This design was run with modified .lib files in place of the original ASAP7 PDK's. Gate delays, capacitances and power were changed (see the excerpt below), so these are not the results of the original ASAP7. The PDK's .lef, .gds and wire RC files are unchanged.

--- config.mk ---
export PLATFORM = asap7
export DESIGN_NAME = xgmii_tx_arbiter
export DESIGN_NICKNAME = d
export VERILOG_FILES = /design/src/rtl/xgmii_tx_arbiter.sv
export SDC_FILE = /design/constraint.sdc
export NUM_CORES = 1
export LEC_CHECK = 0
export BUFFER_PORTS_ARGS = -buffer_cell BUFx2_ASAP7_75t_R
export CELL_PAD_IN_SITES_DETAIL_PLACEMENT = 0
export CELL_PAD_IN_SITES_GLOBAL_PLACEMENT = 1
export CORE_MARGIN = 1.5
export CORE_UTILIZATION = 39
export CORNER = TC
export DETAILED_ROUTE_END_ITERATION = 8
export GPL_TIMING_DRIVEN = 0
export PLACE_DENSITY = 0.86
export SLEW_MARGIN = 20
export SYNTH_ARGS = -nofsm -noshare
export SYNTH_HDL_FRONTEND = slang
export SYNTH_SLANG_ARGS = --single-unit
export TC_NLDM_LIB_FILES = /design/modified/asap7sc7p5t_AO_RVT_TT_nldm_211120.lib /design/modified/asap7sc7p5t_INVBUF_RVT_TT_nldm_220122.lib /design/modified/asap7sc7p5t_OA_RVT_TT_nldm_211120.lib /design/modified/asap7sc7p5t_SIMPLE_RVT_TT_nldm_211120.lib /design/modified/asap7sc7p5t_SEQ_RVT_TT_nldm_220123.lib
--- constraint.sdc ---
# times in ps, capacitances in fF
create_clock -name xgmii_clk -period 710 [get_ports xgmii_clk]
set_input_delay 142 -clock xgmii_clk [delete_from_list [all_inputs] [get_ports xgmii_clk]]
set_output_delay 142 -clock xgmii_clk [all_outputs]
set_load 10 [all_outputs]
--- src/rtl/xgmii_tx_arbiter.sv ---
`default_nettype none
// =============================================================================
// Module  : xgmii_tx_arbiter
// Purpose : Round-robin whole-frame scheduler from NREQ FWFT FIFOs onto one XGMII TX port
// Rev     : 1.0  initial release
// =============================================================================
module xgmii_tx_arbiter #(
  parameter int NREQ            = 2,
  parameter int IPG_CYCLES      = 1,
  parameter int MAX_FRAME_WORDS = 200
) (
  input  logic               xgmii_clk,
  input  logic               sys_rst,
  input  logic               tx_en,
  input  logic [NREQ*72-1:0] src_dout,
  input  logic [NREQ-1:0]    src_empty,
  output logic [NREQ-1:0]    src_rd_en,
  output logic [7:0]         xgmii_txc,
  output logic [63:0]        xgmii_txd,
  output logic [NREQ-1:0]    grant,
  output logic [31:0]        frames_sent,
  output logic [15:0]        frames_abort
);
  localparam int IW = (NREQ > 1) ? $clog2(NREQ) : 1;
  localparam int WW = $clog2(MAX_FRAME_WORDS + 1);
  localparam int GW = (IPG_CYCLES > 1) ? $clog2(IPG_CYCLES) : 1;
  localparam logic [WW-1:0] C_MAX_WORDS = WW'(MAX_FRAME_WORDS);
  localparam logic [GW-1:0] C_IPG_LAST  = GW'(IPG_CYCLES - 1);
  localparam logic [IW-1:0] C_PTR_RST   = IW'(NREQ - 1);
  localparam logic [63:0]   C_IDLE_D    = 64'h0707_0707_0707_0707;
  localparam logic [63:0]   C_ERR_D     = 64'hFEFE_FEFE_FEFE_FEFE;

  typedef enum logic [1:0] {
    S_IDLE  = 2'd0,
    S_SEND  = 2'd1,
    S_ABORT = 2'd2,
    S_IPG   = 2'd3
  } state_t;

  state_t          state;
  logic [IW-1:0]   rr_ptr;
  logic [IW-1:0]   gidx;
  logic [WW-1:0]   wcnt;
  logic [GW-1:0]   ipg_cnt;

  logic [71:0]     head [NREQ];
  logic [IW-1:0]   cand;
  logic [IW-1:0]   win_idx;
  logic            win_found;
  logic [IW-1:0]   sel;
  logic [71:0]     word;
  logic            is_start;
  logic            is_term;
  logic            pop;

  for (genvar g = 0; g < NREQ; g++) begin : g_head
    assign head[g] = src_dout[72*g +: 72];
  end

  always_comb begin
    win_found = 1'b0;
    win_idx   = '0;
    cand      = '0;
    // Scan starts one past the last owner so every source gets its turn.
    for (int k = 1; k <= NREQ; k++) begin
      cand = IW'((int'(rr_ptr) + k) % NREQ);
      if (!win_found && !src_empty[cand]) begin
        win_found = 1'b1;
        win_idx   = cand;
      end
    end
    sel      = (state == S_IDLE) ? win_idx : gidx;
    word     = head[sel];
    is_start = (word[71:64] == 8'h01) && (word[7:0] == 8'hFB);
    is_term  = 1'b0;
    for (int k = 0; k < 8; k++) begin
      if (word[64+k] && (word[8*k +: 8] == 8'hFD)) is_term = 1'b1;
    end
    case (state)
      S_IDLE:  pop = tx_en && win_found;
      S_SEND:  pop = !src_empty[gidx] && (wcnt < C_MAX_WORDS);
      S_ABORT: pop = !src_empty[gidx];
      default: pop = 1'b0;
    endcase
    if (sys_rst) pop = 1'b0;
    src_rd_en = pop ? (NREQ'(1) << sel) : '0;
  end

  always_ff @(posedge xgmii_clk) begin
    if (sys_rst) begin
      state        <= S_IDLE;
      xgmii_txc    <= 8'hFF;
      xgmii_txd    <= C_IDLE_D;
      grant        <= '0;
      rr_ptr       <= C_PTR_RST;
      gidx         <= '0;
      wcnt         <= '0;
      ipg_cnt      <= '0;
      frames_sent  <= '0;
      frames_abort <= '0;
    end else begin
      xgmii_txc <= 8'hFF;
      xgmii_txd <= C_IDLE_D;
      case (state)
        S_IDLE: begin
          if (pop) begin
            if (is_start) begin
              xgmii_txc <= word[71:64];
              xgmii_txd <= word[63:0];
              grant     <= NREQ'(1) << win_idx;
              rr_ptr    <= win_idx;
              gidx      <= win_idx;
              wcnt      <= WW'(1);
              state     <= S_SEND;
            end else if (frames_abort != 16'hFFFF) begin
              frames_abort <= frames_abort + 16'd1;
            end
          end
        end
        S_SEND: begin
          if (pop) begin
            xgmii_txc <= word[71:64];
            xgmii_txd <= word[63:0];
            wcnt      <= wcnt + WW'(1);
            if (is_term) begin
              frames_sent <= frames_sent + 32'd1;
              ipg_cnt     <= '0;
              state       <= S_IPG;
            end
          end else begin
            // Underflow or watchdog: poison the frame so the PHY peer drops it.
            xgmii_txc <= 8'hFF;
            xgmii_txd <= C_ERR_D;
            if (frames_abort != 16'hFFFF) frames_abort <= frames_abort + 16'd1;
            state <= S_ABORT;
          end
        end
        S_ABORT: begin
          if (pop && is_term) begin
            ipg_cnt <= '0;
            state   <= S_IPG;
          end
        end
        default: begin
          grant <= '0;
          if (ipg_cnt == C_IPG_LAST) state <= S_IDLE;
          else ipg_cnt <= ipg_cnt + GW'(1);
        end
      endcase
    end
  end
endmodule
`default_nettype wire

--- asap7_excerpts/config.mk ---
# Excerpt of asap7/config.mk
# The design's config.mk overrides what is set with ?=.
export DONT_USE_CELLS          = *x1p*_ASAP7* *xp*_ASAP7*
export DONT_USE_CELLS          += SDF* ICG*
export IO_PLACER_H             ?= M4
export IO_PLACER_V             ?= M5
export MIN_ROUTING_LAYER       ?= M2
export MIN_CLK_ROUTING_LAYER   ?= M4
export MAX_ROUTING_LAYER       ?= M7
--- asap7_excerpts/tech.lef ---
# Excerpt of asap7/lef/asap7_tech_1x_201209.lef
LAYER M2
  TYPE ROUTING ;
  DIRECTION HORIZONTAL ;
  WIDTH 0.018 ;
  PITCH 0.045 0.036 ;
END M2
LAYER M3
  TYPE ROUTING ;
  DIRECTION VERTICAL ;
  PITCH 0.036 ;
  WIDTH 0.018 ;
END M3
LAYER M4
  TYPE ROUTING ;
  DIRECTION HORIZONTAL ;
  PITCH 0.048 ;
  WIDTH 0.024 ;
END M4
LAYER M5
  TYPE ROUTING ;
  DIRECTION VERTICAL ;
  PITCH 0.048 ;
  WIDTH 0.024 ;
END M5
LAYER M6
  TYPE ROUTING ;
  DIRECTION HORIZONTAL ;
  PITCH 0.064 ;
  WIDTH 0.032 ;
END M6
LAYER M7
  TYPE ROUTING ;
  DIRECTION VERTICAL ;
  PITCH 0.064 ;
  WIDTH 0.032 ;
  TYPE ROUTING ;
  DIRECTION VERTICAL ;
END M7
# Excerpt of asap7/lef/asap7sc7p5t_28_R_1x_220121a.lef
SITE asap7sc7p5t
  CLASS CORE ;
  SIZE 0.054 BY 0.270 ;
END asap7sc7p5t
--- asap7_excerpts/setRC.tcl ---
# Excerpt of asap7/setRC.tcl
# Resistance in kohm and capacitance in fF, per um of wire. Final timing uses extracted values instead.
set_layer_rc -layer M2 -resistance 4.62311E-02 -capacitance 1.84542E-01
set_layer_rc -layer M3 -resistance 3.63251E-02 -capacitance 1.53955E-01
set_layer_rc -layer M4 -resistance 2.03083E-02 -capacitance 1.89434E-01
set_layer_rc -layer M5 -resistance 1.93005E-02 -capacitance 1.71593E-01
set_layer_rc -layer M6 -resistance 1.18619E-02 -capacitance 1.76146E-01
set_layer_rc -layer M7 -resistance 1.25311E-02 -capacitance 1.47030E-01
set_wire_rc -signal -resistance 3.23151E-02 -capacitance 1.73323E-01
set_wire_rc -clock -resistance 5.13971E-02 -capacitance 1.44549E-01
--- asap7_excerpts/modified/cells.lib ---
/* modified .lib: these are not the original PDK's values */
/* Excerpt of the modified library that the flow read. It holds, for a selection of cell families,
   the type with the most total area after synthesis (run 1). It also covers part of the worst setup
   path after layout (run 1). Some of that path's arcs have their delay table, with only the index
   points near the path's slews and loads. Where several tables fit an arc's edges, the slowest sets
   its delay; tables that set no delay on this path are left out. Further tables are examples, with
   their first few index points only. Units and nominal conditions, the same in each file, are given
   once. Everything else is left out. */
/* /design/modified/asap7sc7p5t_AO_RVT_TT_nldm_211120.lib (modified) */
library (asap7sc7p5t_AO_RVT_TT_nldm_211120) {
  delay_model : table_lookup;
  capacitive_load_unit (1,ff);
  leakage_power_unit : "1pW";
  time_unit : "1ps";
  voltage_unit : "1V";
  nom_voltage : 0.7;
  lu_table_template (delay_template_7x7_x1) {
    variable_1 : input_net_transition;
    variable_2 : total_output_net_capacitance;
  }
  power_lut_template (power_template_7x7_x1) {
    variable_1 : input_transition_time;
    variable_2 : total_output_net_capacitance;
  }
  cell (AO21x1_ASAP7_75t_R) {
    area : 0.08748;
    leakage_power () {
      value : 100.706;
    }
    pin (Y) {
      direction : output;
      function : "(A1 * A2) + (B)";
      timing () {
        related_pin : "A1";
        timing_sense : positive_unate;
        timing_type : combinational;
        cell_rise (delay_template_7x7_x1) {
          index_1 ("5, 10, 20");
          index_2 ("0.72, 1.44, 2.88");
          values ( \
            "14.6408, 17.5144, 22.7361", \
            "15.6136, 18.4858, 23.7027", \
            "17.4006, 20.2759, 25.5034" \
          );
        }
      }
      internal_power () {
        related_pin : "B";
        when : "(!A1 * !A2)";
        rise_power (power_template_7x7_x1) {
          index_1 ("5, 10, 20");
          index_2 ("0.72, 1.44");
          values ( \
            "0.082879, 0.0862033", \
            "0.0794678, 0.0826043", \
            "0.0761255, 0.078769" \
          );
        }
      }
    }
    pin (A1) {
      direction : input;
      capacitance : 0.567145;
    }
    pin (A2) {
      direction : input;
      capacitance : 0.58142;
    }
    pin (B) {
      direction : input;
      capacitance : 0.582152;
    }
  }
}
/* /design/modified/asap7sc7p5t_INVBUF_RVT_TT_nldm_220122.lib (modified) */
library (asap7sc7p5t_INVBUF_RVT_TT_nldm_211120) {
  lu_table_template (delay_template_7x7_x1) {
    variable_1 : input_net_transition;
    variable_2 : total_output_net_capacitance;
  }
  cell (BUFx2_ASAP7_75t_R) {
    area : 0.0729;
    leakage_power () {
      value : 83.2199;
    }
    pin (Y) {
      direction : output;
      function : "A";
      timing () {
        related_pin : "A";
        timing_sense : positive_unate;
        timing_type : combinational;
        cell_rise (delay_template_7x7_x1) {
          index_1 ("5, 10");
          index_2 ("1.44, 2.88");
          values ( \
            "16.6249, 19.8799", \
            "18.3701, 21.5566" \
          );
        }
      }
    }
    pin (A) {
      direction : input;
      capacitance : 0.395366;
    }
  }
  cell (INVx1_ASAP7_75t_R) {
    area : 0.04374;
    leakage_power () {
      value : 31.7185;
    }
    pin (Y) {
      direction : output;
      function : "!A";
      timing () {
        related_pin : "A";
        timing_sense : negative_unate;
        timing_type : combinational;
        cell_rise (delay_template_7x7_x1) {
          index_1 ("5, 10, 20");
          index_2 ("0.72, 1.44, 2.88");
          values ( \
            "9.53187, 13.5809, 21.4942", \
            "12.0051, 16.0299, 23.8918", \
            "15.9986, 21.0707, 29.2071" \
          );
        }
      }
    }
    pin (A) {
      direction : input;
      capacitance : 0.650924;
    }
  }
}
/* /design/modified/asap7sc7p5t_OA_RVT_TT_nldm_211120.lib (modified) */
library (asap7sc7p5t_OA_RVT_TT_nldm_211120) {
  lu_table_template (delay_template_7x7_x1) {
    variable_1 : input_net_transition;
    variable_2 : total_output_net_capacitance;
  }
  cell (OA21x2_ASAP7_75t_R) {
    area : 0.10206;
    leakage_power () {
      value : 78.2417;
    }
    pin (Y) {
      direction : output;
      function : "(A1 * B) + (A2 * B)";
    }
    pin (A1) {
      direction : input;
      capacitance : 0.538043;
    }
    pin (A2) {
      direction : input;
      capacitance : 0.567344;
    }
    pin (B) {
      direction : input;
      capacitance : 0.555474;
    }
  }
  cell (OAI21x1_ASAP7_75t_R) {
    area : 0.11664;
    pin (Y) {
      direction : output;
      function : "(!A1 * !A2) + (!B)";
      timing () {
        related_pin : "B";
        timing_sense : negative_unate;
        timing_type : combinational;
        when : "(!A1 * A2)";
        cell_rise (delay_template_7x7_x1) {
          index_1 ("10, 20, 40, 80");
          index_2 ("0.72, 1.44");
          values ( \
            "7.07035, 8.57959", \
            "9.35617, 11.4171", \
            "12.4459, 15.3821", \
            "16.6471, 20.7283" \
          );
        }
      }
    }
    pin (A1) {
      direction : input;
      capacitance : 1.07903;
    }
    pin (A2) {
      direction : input;
      capacitance : 0.923922;
    }
    pin (B) {
      direction : input;
      capacitance : 1.21317;
    }
  }
}
/* /design/modified/asap7sc7p5t_SIMPLE_RVT_TT_nldm_211120.lib (modified) */
library (asap7sc7p5t_SIMPLE_RVT_TT_nldm_211120) {
  lu_table_template (delay_template_7x7_x1) {
    variable_1 : input_net_transition;
    variable_2 : total_output_net_capacitance;
  }
  power_lut_template (power_template_7x7_x1) {
    variable_1 : input_transition_time;
    variable_2 : total_output_net_capacitance;
  }
  cell (AND2x2_ASAP7_75t_R) {
    area : 0.08748;
    leakage_power () {
      value : 133.31;
    }
    pin (Y) {
      direction : output;
      function : "(A * B)";
      timing () {
        related_pin : "A";
        timing_sense : positive_unate;
        timing_type : combinational;
        cell_rise (delay_template_7x7_x1) {
          index_1 ("5, 10, 20");
          index_2 ("1.44, 2.88, 5.76");
          values ( \
            "25.9005, 30.6765, 38.9745", \
            "27.515, 32.2766, 40.6065", \
            "30.5921, 35.3455, 43.6541" \
          );
        }
      }
      internal_power () {
        related_pin : "B";
        rise_power (power_template_7x7_x1) {
          index_1 ("5, 10");
          index_2 ("1.44, 2.88, 5.76");
          values ( \
            "0.141829, 0.148249, 0.154824", \
            "0.139089, 0.14544, 0.152165" \
          );
        }
      }
    }
    pin (A) {
      direction : input;
      capacitance : 0.473659;
    }
    pin (B) {
      direction : input;
      capacitance : 0.515796;
    }
  }
  cell (NAND2x1_ASAP7_75t_R) {
    area : 0.08748;
    leakage_power () {
      value : 37.4066;
    }
    pin (Y) {
      direction : output;
      function : "(!A) + (!B)";
      timing () {
        related_pin : "A";
        timing_sense : negative_unate;
        timing_type : combinational;
        cell_rise (delay_template_7x7_x1) {
          index_1 ("5, 10, 20");
          index_2 ("0.72, 1.44");
          values ( \
            "10.5846, 13.6081", \
            "12.3343, 15.4571", \
            "16.0657, 19.1296" \
          );
        }
      }
    }
    pin (A) {
      direction : input;
      capacitance : 1.0595;
    }
    pin (B) {
      direction : input;
      capacitance : 1.05965;
    }
  }
  cell (NOR2x1_ASAP7_75t_R) {
    area : 0.08748;
    leakage_power () {
      value : 54.9821;
    }
    pin (Y) {
      direction : output;
      function : "(!A * !B)";
      timing () {
        related_pin : "A";
        timing_sense : negative_unate;
        timing_type : combinational;
        cell_rise (delay_template_7x7_x1) {
          index_1 ("5, 10, 20");
          index_2 ("0.72, 1.44");
          values ( \
            "11.7751, 15.3347", \
            "13.6828, 17.2705", \
            "16.7116, 20.7038" \
          );
        }
      }
    }
    pin (A) {
      direction : input;
      capacitance : 0.961306;
    }
    pin (B) {
      direction : input;
      capacitance : 0.976493;
    }
  }
  cell (OR3x1_ASAP7_75t_R) {
    area : 0.08748;
    leakage_power () {
      value : 41.4903;
    }
    pin (Y) {
      direction : output;
      function : "(A) + (B) + (C)";
    }
    pin (A) {
      direction : input;
      capacitance : 0.621084;
    }
    pin (B) {
      direction : input;
      capacitance : 0.580715;
    }
    pin (C) {
      direction : input;
      capacitance : 0.581015;
    }
  }
  cell (OR3x2_ASAP7_75t_R) {
    area : 0.10206;
    pin (Y) {
      direction : output;
      function : "(A) + (B) + (C)";
      timing () {
        related_pin : "C";
        timing_sense : positive_unate;
        timing_type : combinational;
        cell_fall (delay_template_7x7_x1) {
          index_1 ("20, 40");
          index_2 ("2.88, 5.76");
          values ( \
            "64.7935, 74.9362", \
            "70.7311, 80.8498" \
          );
        }
      }
    }
    pin (A) {
      direction : input;
      capacitance : 0.621033;
    }
    pin (B) {
      direction : input;
      capacitance : 0.578668;
    }
    pin (C) {
      direction : input;
      capacitance : 0.609494;
    }
  }
  cell (OR4x1_ASAP7_75t_R) {
    area : 0.10206;
    pin (Y) {
      direction : output;
      function : "(A) + (B) + (C) + (D)";
      timing () {
        related_pin : "A";
        timing_sense : positive_unate;
        timing_type : combinational;
        cell_fall (delay_template_7x7_x1) {
          index_1 ("20, 40, 80");
          index_2 ("1.44, 2.88, 5.76, 11.52");
          values ( \
            "59.5985, 69.6727, 86.5731, 116.784", \
            "68.3252, 78.3205, 95.2342, 125.423", \
            "81.8619, 92.5294, 109.946, 140.448" \
          );
        }
      }
    }
    pin (A) {
      direction : input;
      capacitance : 0.625984;
    }
    pin (B) {
      direction : input;
      capacitance : 0.579448;
    }
    pin (C) {
      direction : input;
      capacitance : 0.575166;
    }
    pin (D) {
      direction : input;
      capacitance : 0.595594;
    }
  }
  cell (OR5x1_ASAP7_75t_R) {
    area : 0.11664;
    pin (Y) {
      direction : output;
      function : "(A) + (B) + (C) + (D) + (E)";
      timing () {
        related_pin : "D";
        timing_sense : positive_unate;
        timing_type : combinational;
        cell_fall (delay_template_7x7_x1) {
          index_1 ("40, 80");
          index_2 ("1.44, 2.88, 5.76");
          values ( \
            "85.5807, 96.6847, 114.83", \
            "94.1121, 105.474, 123.821" \
          );
        }
      }
    }
    pin (A) {
      direction : input;
      capacitance : 0.542494;
    }
    pin (B) {
      direction : input;
      capacitance : 0.49315;
    }
    pin (C) {
      direction : input;
      capacitance : 0.491406;
    }
    pin (D) {
      direction : input;
      capacitance : 0.492068;
    }
    pin (E) {
      direction : input;
      capacitance : 0.531241;
    }
  }
  cell (XOR2x2_ASAP7_75t_R) {
    area : 0.16038;
    leakage_power () {
      value : 129.219;
    }
    pin (Y) {
      direction : output;
      function : "(A * !B) + (!A * B)";
      timing () {
        related_pin : "A";
        timing_sense : positive_unate;
        timing_type : combinational;
        when : "!B";
        cell_rise (delay_template_7x7_x1) {
          index_1 ("5, 10, 20");
          index_2 ("1.44, 2.88, 5.76");
          values ( \
            "25.0851, 29.3394, 36.6306", \
            "26.3987, 30.6501, 37.9412", \
            "28.8345, 33.0661, 40.3318" \
          );
        }
      }
    }
    pin (A) {
      direction : input;
      capacitance : 0.985296;
    }
    pin (B) {
      direction : input;
      capacitance : 1.04007;
    }
  }
}
/* /design/modified/asap7sc7p5t_SEQ_RVT_TT_nldm_220123.lib (modified) */
library (asap7sc7p5t_SEQ_RVT_TT_nldm_220123) {
  lu_table_template (delay_template_7x7) {
    variable_1 : input_net_transition;
    variable_2 : total_output_net_capacitance;
  }
  power_lut_template (passive_power_template_7x1) {
    variable_1 : input_transition_time;
  }
  cell (DFFHQNx1_ASAP7_75t_R) {
    area : 0.2916;
    leakage_power () {
      value : 172.303;
    }
    pin (QN) {
      direction : output;
      function : "IQN";
      timing () {
        related_pin : "CLK";
        timing_sense : non_unate;
        timing_type : rising_edge;
        cell_fall (delay_template_7x7) {
          index_1 ("10, 20");
          index_2 ("2.88, 5.76");
          values ( \
            "92.2383, 111.127", \
            "97.2105, 116.104" \
          );
        }
      }
    }
    pin (CLK) {
      direction : input;
      capacitance : 0.507968;
      internal_power () {
        when : "(!D * !QN)";
        fall_power (passive_power_template_7x1) {
          index_1 ("5, 10, 20");
          values ( \
            "0.430378, 0.427804, 0.423379" \
          );
        }
      }
    }
    pin (D) {
      direction : input;
      capacitance : 0.59794;
    }
    ff (IQN,IQNN) {
      clocked_on : "CLK";
      next_state : "!D";
    }
  }
}
The following results are with the modified .lib, not the original.
======== Word-level counts from Yosys, hierarchy flattened ========
Cells that the tools add are included.
W data, S select, Z words.
storage, ports and cells
  flip-flop bits (word level) ............. 135
  output and inout bits ................... 124
operators by class
  add/sub/neg operators ................... 6
  order comparisons ....................... 5
  eq/ne operators ......................... 22
  shifts and indexed selects .............. 2
  multiplexer cells ....................... 57
  bitwise operators ....................... 3
  reductions and logical operators ........ 25
operators by type and width
  kind                     count
  $mux W72                 3
  $mux W64                 3
  $pmux W64 S2             1
  $eq A8 B8 Y1 const B     9
  $mux W16                 4
  $mux W8                  6
  $add A32 B1 Y32 const B  1
  $pmux W16 S2             1
  $pmux W8 S2              2
  $mux W1                  24
  $mux W2                  9
  $add A16 B1 Y16 const B  1
  $ne A16 B16 Y1 const B   1
  $ne A2 B2 Y1 const B     7
  $logic_and A1 B1 Y1      13
  $reduce_and A4 Y1        3
  $reduce_and A3 Y1        3
  $add A8 B1 Y8 const B    1
  $eq A8 B1 Y1 const B     1
  $lt A8 B8 Y1 const B     1
  $lt A1 B2 Y1 const B     3
  $pmux W1 S3              2
  $pmux W2 S3              1
  $reduce_and A5 Y1        1
  14 further kinds         19

======== Depth between registers and ports, before layout ========
Gate-level depths: netlist (run 1).
  word-level depth ........................ 24
  mapped depth ............................ 13
  gate-level depth less buffers ........... 8

======== Least setup slack after synthesis (run 1) ========
No wires, ideal clock.
  path kind ............................... register to register
  from .................................... register frames_sent[0]
  to ...................................... register frames_sent[29]
  library setup time ...................... 31.9 ps
  data arrival time ....................... 629.5 ps
  required time ........................... 678.1 ps
  path slack .............................. 48.5 ps
  cell stages (with the launch flop) ...... 9
  path buffers ............................ 0
  clock period less this slack ............ 661.5 ps
  cell sequence ........................... DFFHQNx1 OR4x1 OR2x6 OR3x2 OR3x2 OR5x1 OR5x1 OR4x1 OAI21x1
between the ends
  cells in the longest elaborated chain, start to end .. 1
ends and longest elaborated chain
  item                    RTL line  text
  from (decl)             21        output logic [31:0] frames_sent,
  from (signal assigned)  126       frames_sent <= frames_sent + 32'd1;
  $add A32 B1 Y32         126
No other way between the ends.
A chain may end at the register's enable or synchronous reset.

======== Final worst setup path (run 1) ========
Same ends and word-level chain as after synthesis.

======== The excerpt's cells in the synthesized netlist (run 1) ========
cells by type
  cell type         count  total area (um^2)
  DFFHQNx1          134    39.074
  AO21x1            103    9.010
  AND2x2            88     7.698
  INVx1             151    6.605
  OA21x2            58     5.919
  BUFx2             58     4.228
  OR3x1             45     3.937
  OAI21x1           23     2.683
  OR4x1             24     2.449
  NAND2x1           24     2.100
  NOR2x1            20     1.750
  OR5x1             10     1.166
  XOR2x2            3      0.481
  OR3x2             2      0.204
  other types (18)  164    18.677
  all cells         907    105.982

======== Cell delays on the worst setup path of the routed design (run 1) ========
Loads are pin plus wire capacitance. Wire resistance can move a delay away from a plain table lookup.
launch
  path kind ............................... register to register
  launch clock arrival .................... 72.8 ps
arc by arc
  cell type  arc      transitions  input wire delay (ps)  slew at the input (ps)  fanout  output load (fF)  arc delay (ps)
  DFFHQNx1   CLK->QN  rise->fall   0.0                    14.1                    5       4.11              102.1
  OR4x1      A->Y     fall->fall   0.6                    67.7                    3       2.91              88.2
  OR2x6      B->Y     fall->fall   0.2                    46.8                    5       4.25              56.9
  OR3x2      C->Y     fall->fall   0.5                    22.6                    5       4.23              70.2
  OR3x2      C->Y     fall->fall   0.3                    38.6                    7       5.31              78.3
  OR5x1      C->Y     fall->fall   1.2                    44.9                    5       3.34              98.6
  OR5x1      D->Y     fall->fall   0.4                    54.8                    2       1.67              90.5
  OR4x1      D->Y     fall->fall   0.1                    36.6                    1       1.30              69.8
  OAI21x1    B->Y     fall->rise   0.1                    27.9                    1       0.67              10.4
at the end point
  data arrival time ....................... 741.1 ps
  required time ........................... 764.0 ps
  path slack .............................. 22.9 ps

The following results are with the modified .lib, not the original.
==> summary.txt, run 1 <==
CTS
  – Root Buffer Master: BUFx4
  – Setup bufs post-CTS: 0
  – CTS resizes: 0
  – CTS tree: done
  – CTS Hold Bufs: 0
  – CTS sink cnt: 134
  – CTS Buf Count: 17
  – Later-pin clock latency in the skew report: ~74 ps
  – Worst-path clk slew: about 14 ps
  – Clock Path Buffers: 2
  – H-tree depth: 4

Hold path
  – Hold depth: 1
  – Tightest Hold Check Type: reg2reg

Die
  – Core Area: 266.8 sq um
  – Chip width: a little under 20 um
  – Vert. Die Dim: 19.48 um
  – Ports: approximately 270
  – Starting density of the core: 39.72%
  – Die ar.: between 300 and 400 sq um
  – Row cnt: 60

Synth
  – Synthesis-stage register bit count: 134
  – Post-Syn Area: 106.0 sq um
  – Synth cell count leaders: INVx1, DFFHQNx1, AO21x1
  – Most frequent cell after synthesis: INVx1
  – Count of cell types in the netlist: 32
  – Yosys top cell by area: DFFHQNx1
  – Warnings, synthesis: 1
  – Sequential area share after synthesis: 36.87%
  – Area share of the largest cell type after synthesis: 36.87%
  – Net count after synthesis: 1,056
  – Syn_area_per_cell: approximately 0.12 sq um
  – Synth top area cells: DFFHQNx1, AO21x1, AND2x2, INVx1, OA21x2
  – Syn Inst Count: 907
  – Main synth FF type: DFFHQNx1
  – Async set-reset flop share out of synthesis: 0%

Route
  – Routed wire per std cell: ~2.3 um
  – M3 wire length: 1298 um
  – Detailed Route WL: between 3000 and 4000 um
  – DR top layer: M5
  – M4 WL: about 380 um
  – Vias per inst: between 6 and 7
  – Number of remaining DRC errors: 0
  – First DRT Iteration DRCs: 210
  – Wire length on M2: 1100 um
  – Routed vias: 9,027
  – ANT nets after route: 0
  – DRT Pass-1 Iters: 4

STA
  – Fin. Hold Viols: 0
  – Worst Tran Pin Value: 111.0 ps
  – RSZ-0062 raised after global routing: no
  – Max Freq: 1.455 GHz
  – Fin. max-slew vios: 0
  – # setup viols final: 0
  – Skew final: ~5.0 ps
  – Tmin final: 687.1 ps
  – Crit share post-route: between 90% and 100%
  – Final setup TNS: 0 ps
  – Slew HR: 65.31%
  – PnR worst setup slack: 22.85 ps

Global routing
  – Number of global-route vias before repair: 8,564
  – First-pass GRT wire length: between 4000 and 5000 um
  – Largest net degree at the start of global routing: 17
  – Overall global routing resource usage: 9.533%
  – Total gr overflow: 0

Outcome
  – Run status: completed

Cells and area
  – Diodes inserted: 0
  – Final net count: 1,345
  – Footprint of the multi-input gates: 56.07 sq um
  – Storage cell area: 39.07 sq um
  – Layout cell share with drive strength beyond 1: 46.69%
  – Final core occ: 50.69%
  – Area Overhead vs Synth: 27.61%
  – Fillers: ~1,500
  – Cell area after layout: 135.2 sq um
  – Post-route insts no fill: approximately 1,300

Job
  – Max-cap violation count: 0

Setup path
  – Crit path max fanout: 7
  – Worst reg2reg path depth: 8
  – CP max stage cell: DFFHQNx1
  – Worst path arrival time: 741 ps
  – Critical setup path kind: reg2reg
  – Worst path max stage delay: a little over 100 ps
  – Critical-path cell list: OR4x1 -> OR2x6 -> OR3x2 -> OR3x2 -> OR5x1 -> OR5x1 -> OR4x1 -> OAI21x1
  – Crit path required time: 764 ps
  – CP bufs+invs: 0
  – Setup crit end kind: flip-flop
  – Levels on crit path: 8
  – Crit-path leading delay family: simple AND/OR/NAND/NOR gates
  – CP Launch Type: flip-flop

Placed design
  – IO Port Bufs: 270
  – Setup WS pre-CTS: 19.43 ps
  – Post-Place Cell Area: 129.2 sq um
  – GP Congestion: 0.5919
  – Cells after DPL: 1,297
  – Dpl hpwl: around 2500 um

Pwr
  – Power Dens Cells: 3352 mW/mm^2
  – Peak VDD IR: approximately 1.7 mV
  – Lkg Pwr: 87.72 nW
placed cells by master, fill, tap and decap left out, drive strengths merged, types with 4 or more instances in the layout:
master,n
BUF,349
INV,159
DFFHQN,134
AO21,103
AND2,88
OA21,58
OR3,47
OR2,37
AND3,29
AND4,29
NAND2,24
OR4,24
OAI21,23
NOR2,20
AOI21,12
AND5,11
OA211,10
NAND3,10
OR5,10
NOR3,8
OA31,4
AOI211,4
kinds of logic (layout without fill, tap and decap cells):
| logic type | count (synthesis) | count (layout) | share of synthesized area (%) |
|---|---|---|---|
| DFF | 134 | 134 | 36.87 |
| buffers and inverters | 209 | 510 | 10.22 |
| and+or+nand+nor | 337 | 337 | 30.47 |
| xor gates and xnor gates | 4 | 4 | 0.6053 |
| AOI/OAI and AO/OA | 223 | 223 | 21.83 |
worst register-to-register path: stages (launching register included):
cell	delay, ps
DFFHQNx1	102
OR4x1	89
OR2x6	57
OR3x2	71
OR3x2	79
OR5x1	100
OR5x1	91
OR4x1	70
OAI21x1	11
per-layer routing:
layer / vias up / GRT usage (%)
M7: - / 0
M6: 0 / 0
M5: 0 / 5.906
M4: 189 / 5.561
M3: 569 / 16.87
M2: 4650 / 19.06
M1: 3619 / -
through the flow:
stage / hold slack, ps / power, mW
2_1_floorplan: 77.14 / 0.2012
3_5_place_dp: 82.58 / 0.2226
3_3_place_gp: 81.11 / 0.2223
5_1_grt: 84.09 / 0.4643
6_report: 80.79 / 0.4534
4_1_cts: 82.70 / 0.4553
power breakdown:
group | internal (mW) | total, mW | switching [mW]
sequential | 0.168 | 0.168 | 0.0000748
combinational | 0.0234 | 0.0491 | 0.0257
clock | 0.133 | 0.236 | 0.103
total | 0.324 | 0.453 | 0.129
sequential cells by signal, summed over array words and instances (netlist names):
name and count:
state 2, xgmii_txc 8, gidx 1, wcnt 8, xgmii_txd 64, grant 2, rr_ptr 1, frames_abort 16
frames_sent 32
worst paths after layout:
check,start,end,slack [ps]
min reg2reg,frames_abort[11],frames_abort[11],81
min,frames_abort[11],frames_abort[11],81
max,frames_sent[0],frames_sent[29],23
max reg2reg,frames_sent[0],frames_sent[29],23
area by class of cell:
class | count | area share [%]
Timing Repair Buffer | 270 | 14.55
Clock inverter | 10 | 1.056
Multi-Input combinational cell | 564 | 41.46
Inverter | 151 | 4.884
Buffer | 58 | 3.126
Tap cell | 120 | 2.587
Clock buffer | 21 | 3.439
Sequential cell | 134 | 28.89
Note: power is estimated with default switching activity, not from simulation.
==> run 2, diff against run 1 <==
--- a/config.mk
+++ b/config.mk
@@ -9,11 +9,11 @@
 export CELL_PAD_IN_SITES_DETAIL_PLACEMENT = 0
 export CELL_PAD_IN_SITES_GLOBAL_PLACEMENT = 1
 export CORE_MARGIN = 1.5
-export CORE_UTILIZATION = 39
+export CORE_UTILIZATION = 42
 export CORNER = TC
 export DETAILED_ROUTE_END_ITERATION = 8
 export GPL_TIMING_DRIVEN = 0
-export PLACE_DENSITY = 0.86
+export PLACE_DENSITY = 0.91
 export SLEW_MARGIN = 20
 export SYNTH_ARGS = -nofsm -noshare
 export SYNTH_HDL_FRONTEND = slang
==> constraint.sdc (replaced) <==
# times in ps, capacitances in fF
create_clock -name xgmii_clk -period 815 [get_ports xgmii_clk]
set_input_delay 163 -clock xgmii_clk [delete_from_list [all_inputs] [get_ports xgmii_clk]]
set_output_delay 163 -clock xgmii_clk [all_outputs]
set_load 10 [all_outputs]
The following results are with the modified .lib, not the original.
==> run 2 against run 1 <==
Effect of this change: first-iteration DRC count fell by 35%; largest power group unchanged; register-to-register slack improved by 110 ps; count of clock-buffer cells in the layout did not move; critical path depth did not move; flip-flop and latch count did not move; non-clock buffer count did not move; cell area fell by 0.16%; via count rose by 0.12%; utilization rose by 3.8 points; combinational power fell by 13%.
==> summary.txt, run 2 (same netlist as run 1, synthesis figures left out) <==
Setup path
  – Critical-path cell list: OR4x1 -> OR2x6 -> OR3x2 -> OR3x2 -> OR5x1 -> OR5x1 -> OR4x1 -> OAI21x1
  – Crit path max fanout: 7 (unchanged)
  – Worst path max stage delay: 101 ps (about the same)
  – CP max stage cell: DFFHQNx1
  – Reg2reg start: frames_sent[0]
  – Worst path arrival time: 739 ps (-3 ps)
  – Worst reg2reg path depth: 8 (unchanged)
  – Setup crit end kind: flip-flop
  – Critical setup path kind: reg2reg
  – Crit path required time: 869 ps (+105 ps)
  – R2R Setup Slk: 130 ps (+107 ps)
  – Worst setup path start: frames_sent[0]
  – CP Launch Type: flip-flop
  – Critical R2R Capture: frames_sent[31]
  – End of the critical path: frames_sent[31]

Hold path
  – Tightest Hold Check Type: reg2reg
  – Hold Startpoint: frames_abort[11]

Die
  – Core Area: 247.8 sq um (-7.1%)
  – Vert. Die Dim: 18.89 um (-3.1%)
  – Ports: 273 (unchanged)
  – Starting density of the core: 42.77% (+3.1 points)
  – Row cnt: 58 (-3.3%)
  – Die ar.: 356.6 sq um (-6.1%)
  – Chip width: 18.89 um (-3.1%)

Global routing
  – Number of global-route vias before repair: 8,579 (+0.18%)
  – M3 Resource Use GR: 17.89% (+1.0 points)
  – Largest net degree at the start of global routing: 17 (unchanged)
  – GRT Max-Usage Layer: M2
  – Overall global routing resource usage: 10.01% (+0.48 points)
  – M2 Resource Use GR: 20.18% (+1.1 points)
  – M4 Resource Use GR: 5.501% (-0.060 points)
  – First-pass GRT wire length: 4526 um (-1.0%)
  – Total gr overflow: 0 (unchanged)

CTS
  – Setup bufs post-CTS: 0 (unchanged)
  – Root Buffer Master: BUFx4
  – Later-pin clock latency in the skew report: 75 ps (about the same)
  – Clock Path Buffers: 2 (unchanged)
  – CTS resizes: 0 (unchanged)
  – Worst-path clk slew: 16 ps (+2 ps)
  – H-tree depth: 4 (unchanged)
  – CTS sink cnt: 134 (unchanged)
  – CTS Buf Count: 17 (unchanged)
  – CTS Hold Bufs: 0 (unchanged)
  – CTS tree: done

Route
  – Number of remaining DRC errors: 0 (unchanged)
  – ANT nets after route: 0 (unchanged)
  – Detailed Route WL: 3028 um (-1.7%)
  – Vias per inst: 6.826 (+0.42%)
  – DRT Pass-1 Iters: 4 (unchanged)
  – Routed vias: 9,038 (+0.12%)
  – Routed wire per std cell: 2.287 um (-1.4%)
  – First DRT Iteration DRCs: 137 (-35%)

Pwr
  – Design Power: 391.5 uW (-14%)
  – Peak VDD IR: 1.099 mV (-37%)
  – Lkg Pwr: 87.61 nW (-0.12%)
  – Power Dens Cells: 2899 mW/mm^2 (-14%)

STA
  – Fin. Hold Viols: 0 (unchanged)
  – Crit share post-route: 84.02% (-13 points)
  – Fin. max-slew vios: 0 (unchanged)
  – Worst Tran Pin Value: 107.2 ps (-3.835 ps)
  – RSZ-0062 raised after global routing: no
  – # setup viols final: 0 (unchanged)
  – Final setup TNS: 0 ps (unchanged)
  – Skew final: 4.845 ps (-0.1563 ps)
  – Slew HR: 66.51% (+1.2 points)
  – Max Freq: 1.460 GHz (+0.35%)
  – Tmin final: 684.8 ps (-2.376 ps)

Cells and area
  – Area Overhead vs Synth: 27.40%
  – Most frequent cells in the layout: BUFx2, INVx1, DFFHQNx1
  – Most flops, register: xgmii_txd
  – Footprint of the multi-input gates: 56.07 sq um (unchanged)
  – Commonest non-fill, non-tap cell in the layout: BUFx2
  – Final net count: 1,345 (unchanged)
  – Largest register FFs: 64 (unchanged)
  – Fillers: 1,399 (-6.9%)
  – Diodes inserted: 0 (unchanged)
  – Layout cell share with drive strength beyond 1: 46.69% (unchanged)
  – Storage cell area: 39.07 sq um (unchanged)
  – Top flop regs: xgmii_txd x64, frames_sent x32, frames_abort x16

Job
  – Max-cap violation count: 0 (unchanged)

Placed design
  – GP Congestion: 0.6044 (+2.1%)
  – IO Port Bufs: 270 (unchanged)
  – Dpl hpwl: 2504 um (-1.6%)

Outcome
  – Run status: completed
[run 2: worst min path at each step]
| stage | depth (start not counted) | slack (ps) | to |
|---|---|---|---|
| after detailed placement | 1 | 80 | frames_abort[11] |
| after CTS | 1 | 80 | frames_abort[11] |
| after global routing | 1 | 82 | frames_abort[11] |
| after floorplan | 1 | 77 | frames_abort[11] |
| final | 1 | 80 | frames_abort[11] |
| after global placement | 1 | 81 | frames_abort[11] |
[run 2: layout make-up]
class / instances / area share, %
Tap cell: 116 / 2.505
Multi-Input combinational cell: 564 / 41.53
Buffer: 58 / 3.131
Clock inverter: 10 / 1.069
Timing Repair Buffer: 270 / 14.58
Inverter: 151 / 4.891
Sequential cell: 134 / 28.94
Clock buffer: 21 / 3.358
[run 2: worst max-delay path, delay by kind of cell (launching register included)]
| kind | cells | cell delay (ps) |
|---|---|---|
| compound gates | 1 | 11 |
| flops | 1 | 101 |
| simple gates | 7 | 550 |
[run 2: report_power, final]
group | leakage (nW) | switching [mW] | internal, mW
Combinational | 60.8 | 0.0222 | 0.0204
Sequential | 21.8 | 0.0000644 | 0.147
Clock | 4.99 | 0.0896 | 0.113
[run 2: layer usage]
layer	wire [um]	vias up
M7	0	-
M6	0	0
M5	284	0
M4	362	193
M3	1281	614
M2	1098	4612
M1	-	3619
[run 2: stage by stage]
stage                     cell area (sq um)  setup WS (ps)  util, %  hold WS (ps)  std cells
after floorplan                       106.0          153.5        -         77.14        907
after CTS                             135.0          129.2    54.50         80.37       1324
after global routing                  135.0          113.9    54.50         81.85       1324
after detailed placement              129.0          124.6    52.08         80.28       1293
after global placement                129.0          124.8    52.08         80.89       1293
final                                 135.0          130.2    54.50         79.64       1324
==> run 3, diff against run 2 <==
--- a/config.mk
+++ b/config.mk
@@ -9,11 +9,11 @@
 export CELL_PAD_IN_SITES_DETAIL_PLACEMENT = 0
 export CELL_PAD_IN_SITES_GLOBAL_PLACEMENT = 1
 export CORE_MARGIN = 1.5
-export CORE_UTILIZATION = 42
+export CORE_UTILIZATION = 35
 export CORNER = TC
 export DETAILED_ROUTE_END_ITERATION = 8
 export GPL_TIMING_DRIVEN = 0
-export PLACE_DENSITY = 0.91
+export PLACE_DENSITY = 0.82
 export SLEW_MARGIN = 20
 export SYNTH_ARGS = -nofsm -noshare
 export SYNTH_HDL_FRONTEND = slang
==> constraint.sdc (replaced) <==
# times in ps, capacitances in fF
create_clock -name xgmii_clk -period 560 [get_ports xgmii_clk]
set_input_delay 112 -clock xgmii_clk [delete_from_list [all_inputs] [get_ports xgmii_clk]]
set_output_delay 112 -clock xgmii_clk [all_outputs]
set_load 10 [all_outputs]
The following results are with the modified .lib, not the original.
==> run 3 against run 2 <==
Effect of this change: the run now ends with setup timing unresolved; sequential power up 46%; count of clock-buffer cells in the layout up 4; largest cell class unchanged; highest routed layer is now M6; clock power increased by 47%; critical endpoint unchanged; setup slack worse by 160 ps; critical path depth rose by 1.
==> summary.txt, run 3 (same netlist as run 1, synthesis figures left out) <==
Cells and area
  – Diodes inserted: 0 (unchanged)
  – Layout cell share with drive strength beyond 1: 48.14% (+1.4 points)
  – Final net count: 1,372 (+2.0%)
  – Footprint of the multi-input gates: 56.57 sq um (+0.88%)
  – Commonest non-fill, non-tap cell in the layout: BUFx2
  – Area Overhead vs Synth: 30.61%
  – Most flops, register: xgmii_txd
  – Fillers: 1,602 (+15%)
  – Largest register FFs: 64 (unchanged)
  – Storage cell area: 39.07 sq um (unchanged)
  – Top flop regs: xgmii_txd x64, frames_sent x32, frames_abort x16
  – Most frequent cells in the layout: BUFx2, INVx1, DFFHQNx1
  – Final core occ: 46.07% (-8.4 points)

CTS
  – Worst-path clk slew: 15 ps (about the same)
  – CTS sink cnt: 134 (unchanged)
  – H-tree depth: 4 (unchanged)
  – CTS Hold Bufs: 0 (unchanged)
  – Clock Path Buffers: 2 (unchanged)
  – CTS tree: done
  – Root Buffer Master: BUFx4
  – Later-pin clock latency in the skew report: 74 ps (about the same)
  – CTS Buf Count: 17 (unchanged)

STA
  – Fin. max-slew vios: 0 (unchanged)
  – Max Freq: 1.691 GHz (+16%)
  – WHS: 67.81 ps (-11.83 ps)
  – PnR worst setup slack: -31.43 ps (-161.7 ps)
  – Fin. Hold Viols: 0 (unchanged)
  – Skew final: 5.277 ps (+0.4326 ps)
  – Worst Tran Pin Value: 110.4 ps (+3.243 ps)
  – # setup viols final: 6 (+6)
  – Final setup TNS: -118.7 ps (-118.7 ps)
  – Tmin final: 591.4 ps (-93.34 ps)
  – Crit share post-route: 105.6% (+22 points)
  – Slew HR: 65.49% (-1.0 points)
  – RSZ-0062 raised after global routing: yes

Placed design
  – IO Port Bufs: 270 (unchanged)
  – GP Congestion: 0.5864 (-3.0%)
  – Dpl hpwl: 2596 um (+3.7%)
  – Setup WS pre-CTS: -132.2 ps (-256.8 ps)

Pwr
  – Peak VDD IR: 1.751 mV (+59%)
  – Sequential power share: 37.3% (-0.2 points)
  – Power Dens Cells: 4142 mW/mm^2 (+43%)
  – Clock power frac: 51.7% (about the same)
  – Switching Share: 26.06% (-2.5 points)
  – Lkg Pwr: 92.70 nW (+5.8%)
  – Int Pwr: 423.8 uW (+52%)
  – Comb power frac: 11.0% (about the same)
  – Net Switching: 149.4 uW (+34%)
  – Design Power: 573.3 uW (+46%)

Global routing
  – GRT Max-Usage Layer: M2
  – M4 Resource Use GR: 5.072% (-0.43 points)
  – Total gr overflow: 0 (unchanged)
  – Overall global routing resource usage: 9.186% (-0.83 points)
  – First-pass GRT wire length: 4681 um (+3.4%)
  – M3 Resource Use GR: 16.30% (-1.6 points)
  – Largest net degree at the start of global routing: 20 (+3)
  – M2 Resource Use GR: 18.84% (-1.3 points)
  – Number of global-route vias before repair: 8,653 (+0.86%)

Setup path
  – Crit path max fanout: 4 (-3)
  – Setup crit end kind: flip-flop
  – CP bufs+invs: 1 (+1)
  – CP Launch Type: flip-flop
  – Crit path required time: 614 ps (-255 ps)
  – CP max stage cell: DFFHQNx1
  – Worst path max stage delay: 82 ps (-19 ps)
  – Critical setup path kind: reg2reg
  – Crit-path leading delay family: simple AND/OR/NAND/NOR gates
  – Worst path arrival time: 645 ps (-93 ps)
  – Critical-path cell list: OR4x1 -> OR2x6 -> OR3x2 -> OR3x2 -> OR5x1 -> BUFx3 -> OR5x1 -> OR4x1 -> OAI21x1
  – R2R Setup Slk: -31 ps (-162 ps)

Hold path
  – Tightest Hold Check Type: in2reg

Outcome
  – Run status: finished with violations
  – Failing checks: setup timing

Route
  – Detailed Route WL: 3183 um (+5.1%)
  – First DRT Iteration DRCs: 98 (-28%)
  – ANT nets after route: 0 (unchanged)
  – Routed wire per std cell: 2.337 um (+2.2%)
  – DRT Pass-1 Iters: 3 (-1)
  – Vias per inst: 6.709 (-1.7%)
  – Number of remaining DRC errors: 0 (unchanged)
  – Routed vias: 9,138 (+1.1%)

Die
  – Die ar.: 416.2 sq um (+17%)
  – Chip width: 20.40 um (+8.0%)
  – Vert. Die Dim: 20.40 um (+8.0%)
  – Row cnt: 64 (+10%)
  – Core Area: 300.5 sq um (+21%)
  – Ports: 273 (unchanged)
  – Starting density of the core: 35.27% (-7.5 points)

Job
  – Max-cap violation count: 0 (unchanged)
[run 3: tightest hold or removal path, stage by stage]
cell,delay (ps)
BUFx2,16
AO21x1,17
AO21x1,16
[run 3: routing by layer]
metal	part of all wire, %	vias to the layer above	routed length, um
M6	0.22	0	7
M2	36	4677	1145
M5	8.4	2	268
M3	42	616	1330
M7	0	-	0
M4	14	172	431
M1	-	3671	-
[run 3: per-stage QoR]
step                area (sq um)  std cells
floorplan                  106.3        907
detailed placement         129.7       1305
global placement           129.7       1305
finish                     138.4       1362
CTS                        137.2       1353
global route               138.4       1362
[run 3: worst paths after layout]
check	from	to	cells past startpoint
hold reg to reg	frames_abort[11]	frames_abort[11]	1
setup reg to reg	frames_sent[0]	frames_sent[31]	9
setup / recovery	frames_sent[0]	frames_sent[31]	9
hold / removal	src_dout[120]	xgmii_txd[48]	3
[run 3: what timing repair did]
| item | in CTS | in global routing |
|---|---|---|
| pin swaps | 17 | 14 |
| setup buffers | 20 | 9 |
| resized for setup | 13 | 8 |
| setup endpoints to repair | 42 | 17 |
[run 3: power by group through the flow]
stage          clock network [mW]  logic, mW  registers [mW]
2_1_floorplan                   0     0.0353           0.220
3_3_place_gp                    0     0.0624           0.220
3_5_place_dp                    0     0.0626           0.220
4_1_cts                     0.300     0.0629           0.214
5_1_grt                     0.310     0.0662           0.213
6_report                    0.296     0.0633           0.214
[run 3: cell type report]
type | instances | area share [%]
plain buffers | 56 | 3.244
clock buffers | 25 | 3.760
clock inverters | 5 | 0.3160
inverters | 151 | 4.771
multi-input cells | 564 | 40.87
flip-flops and latches | 134 | 28.23
well taps | 128 | 2.696
repair buffers | 299 | 16.12
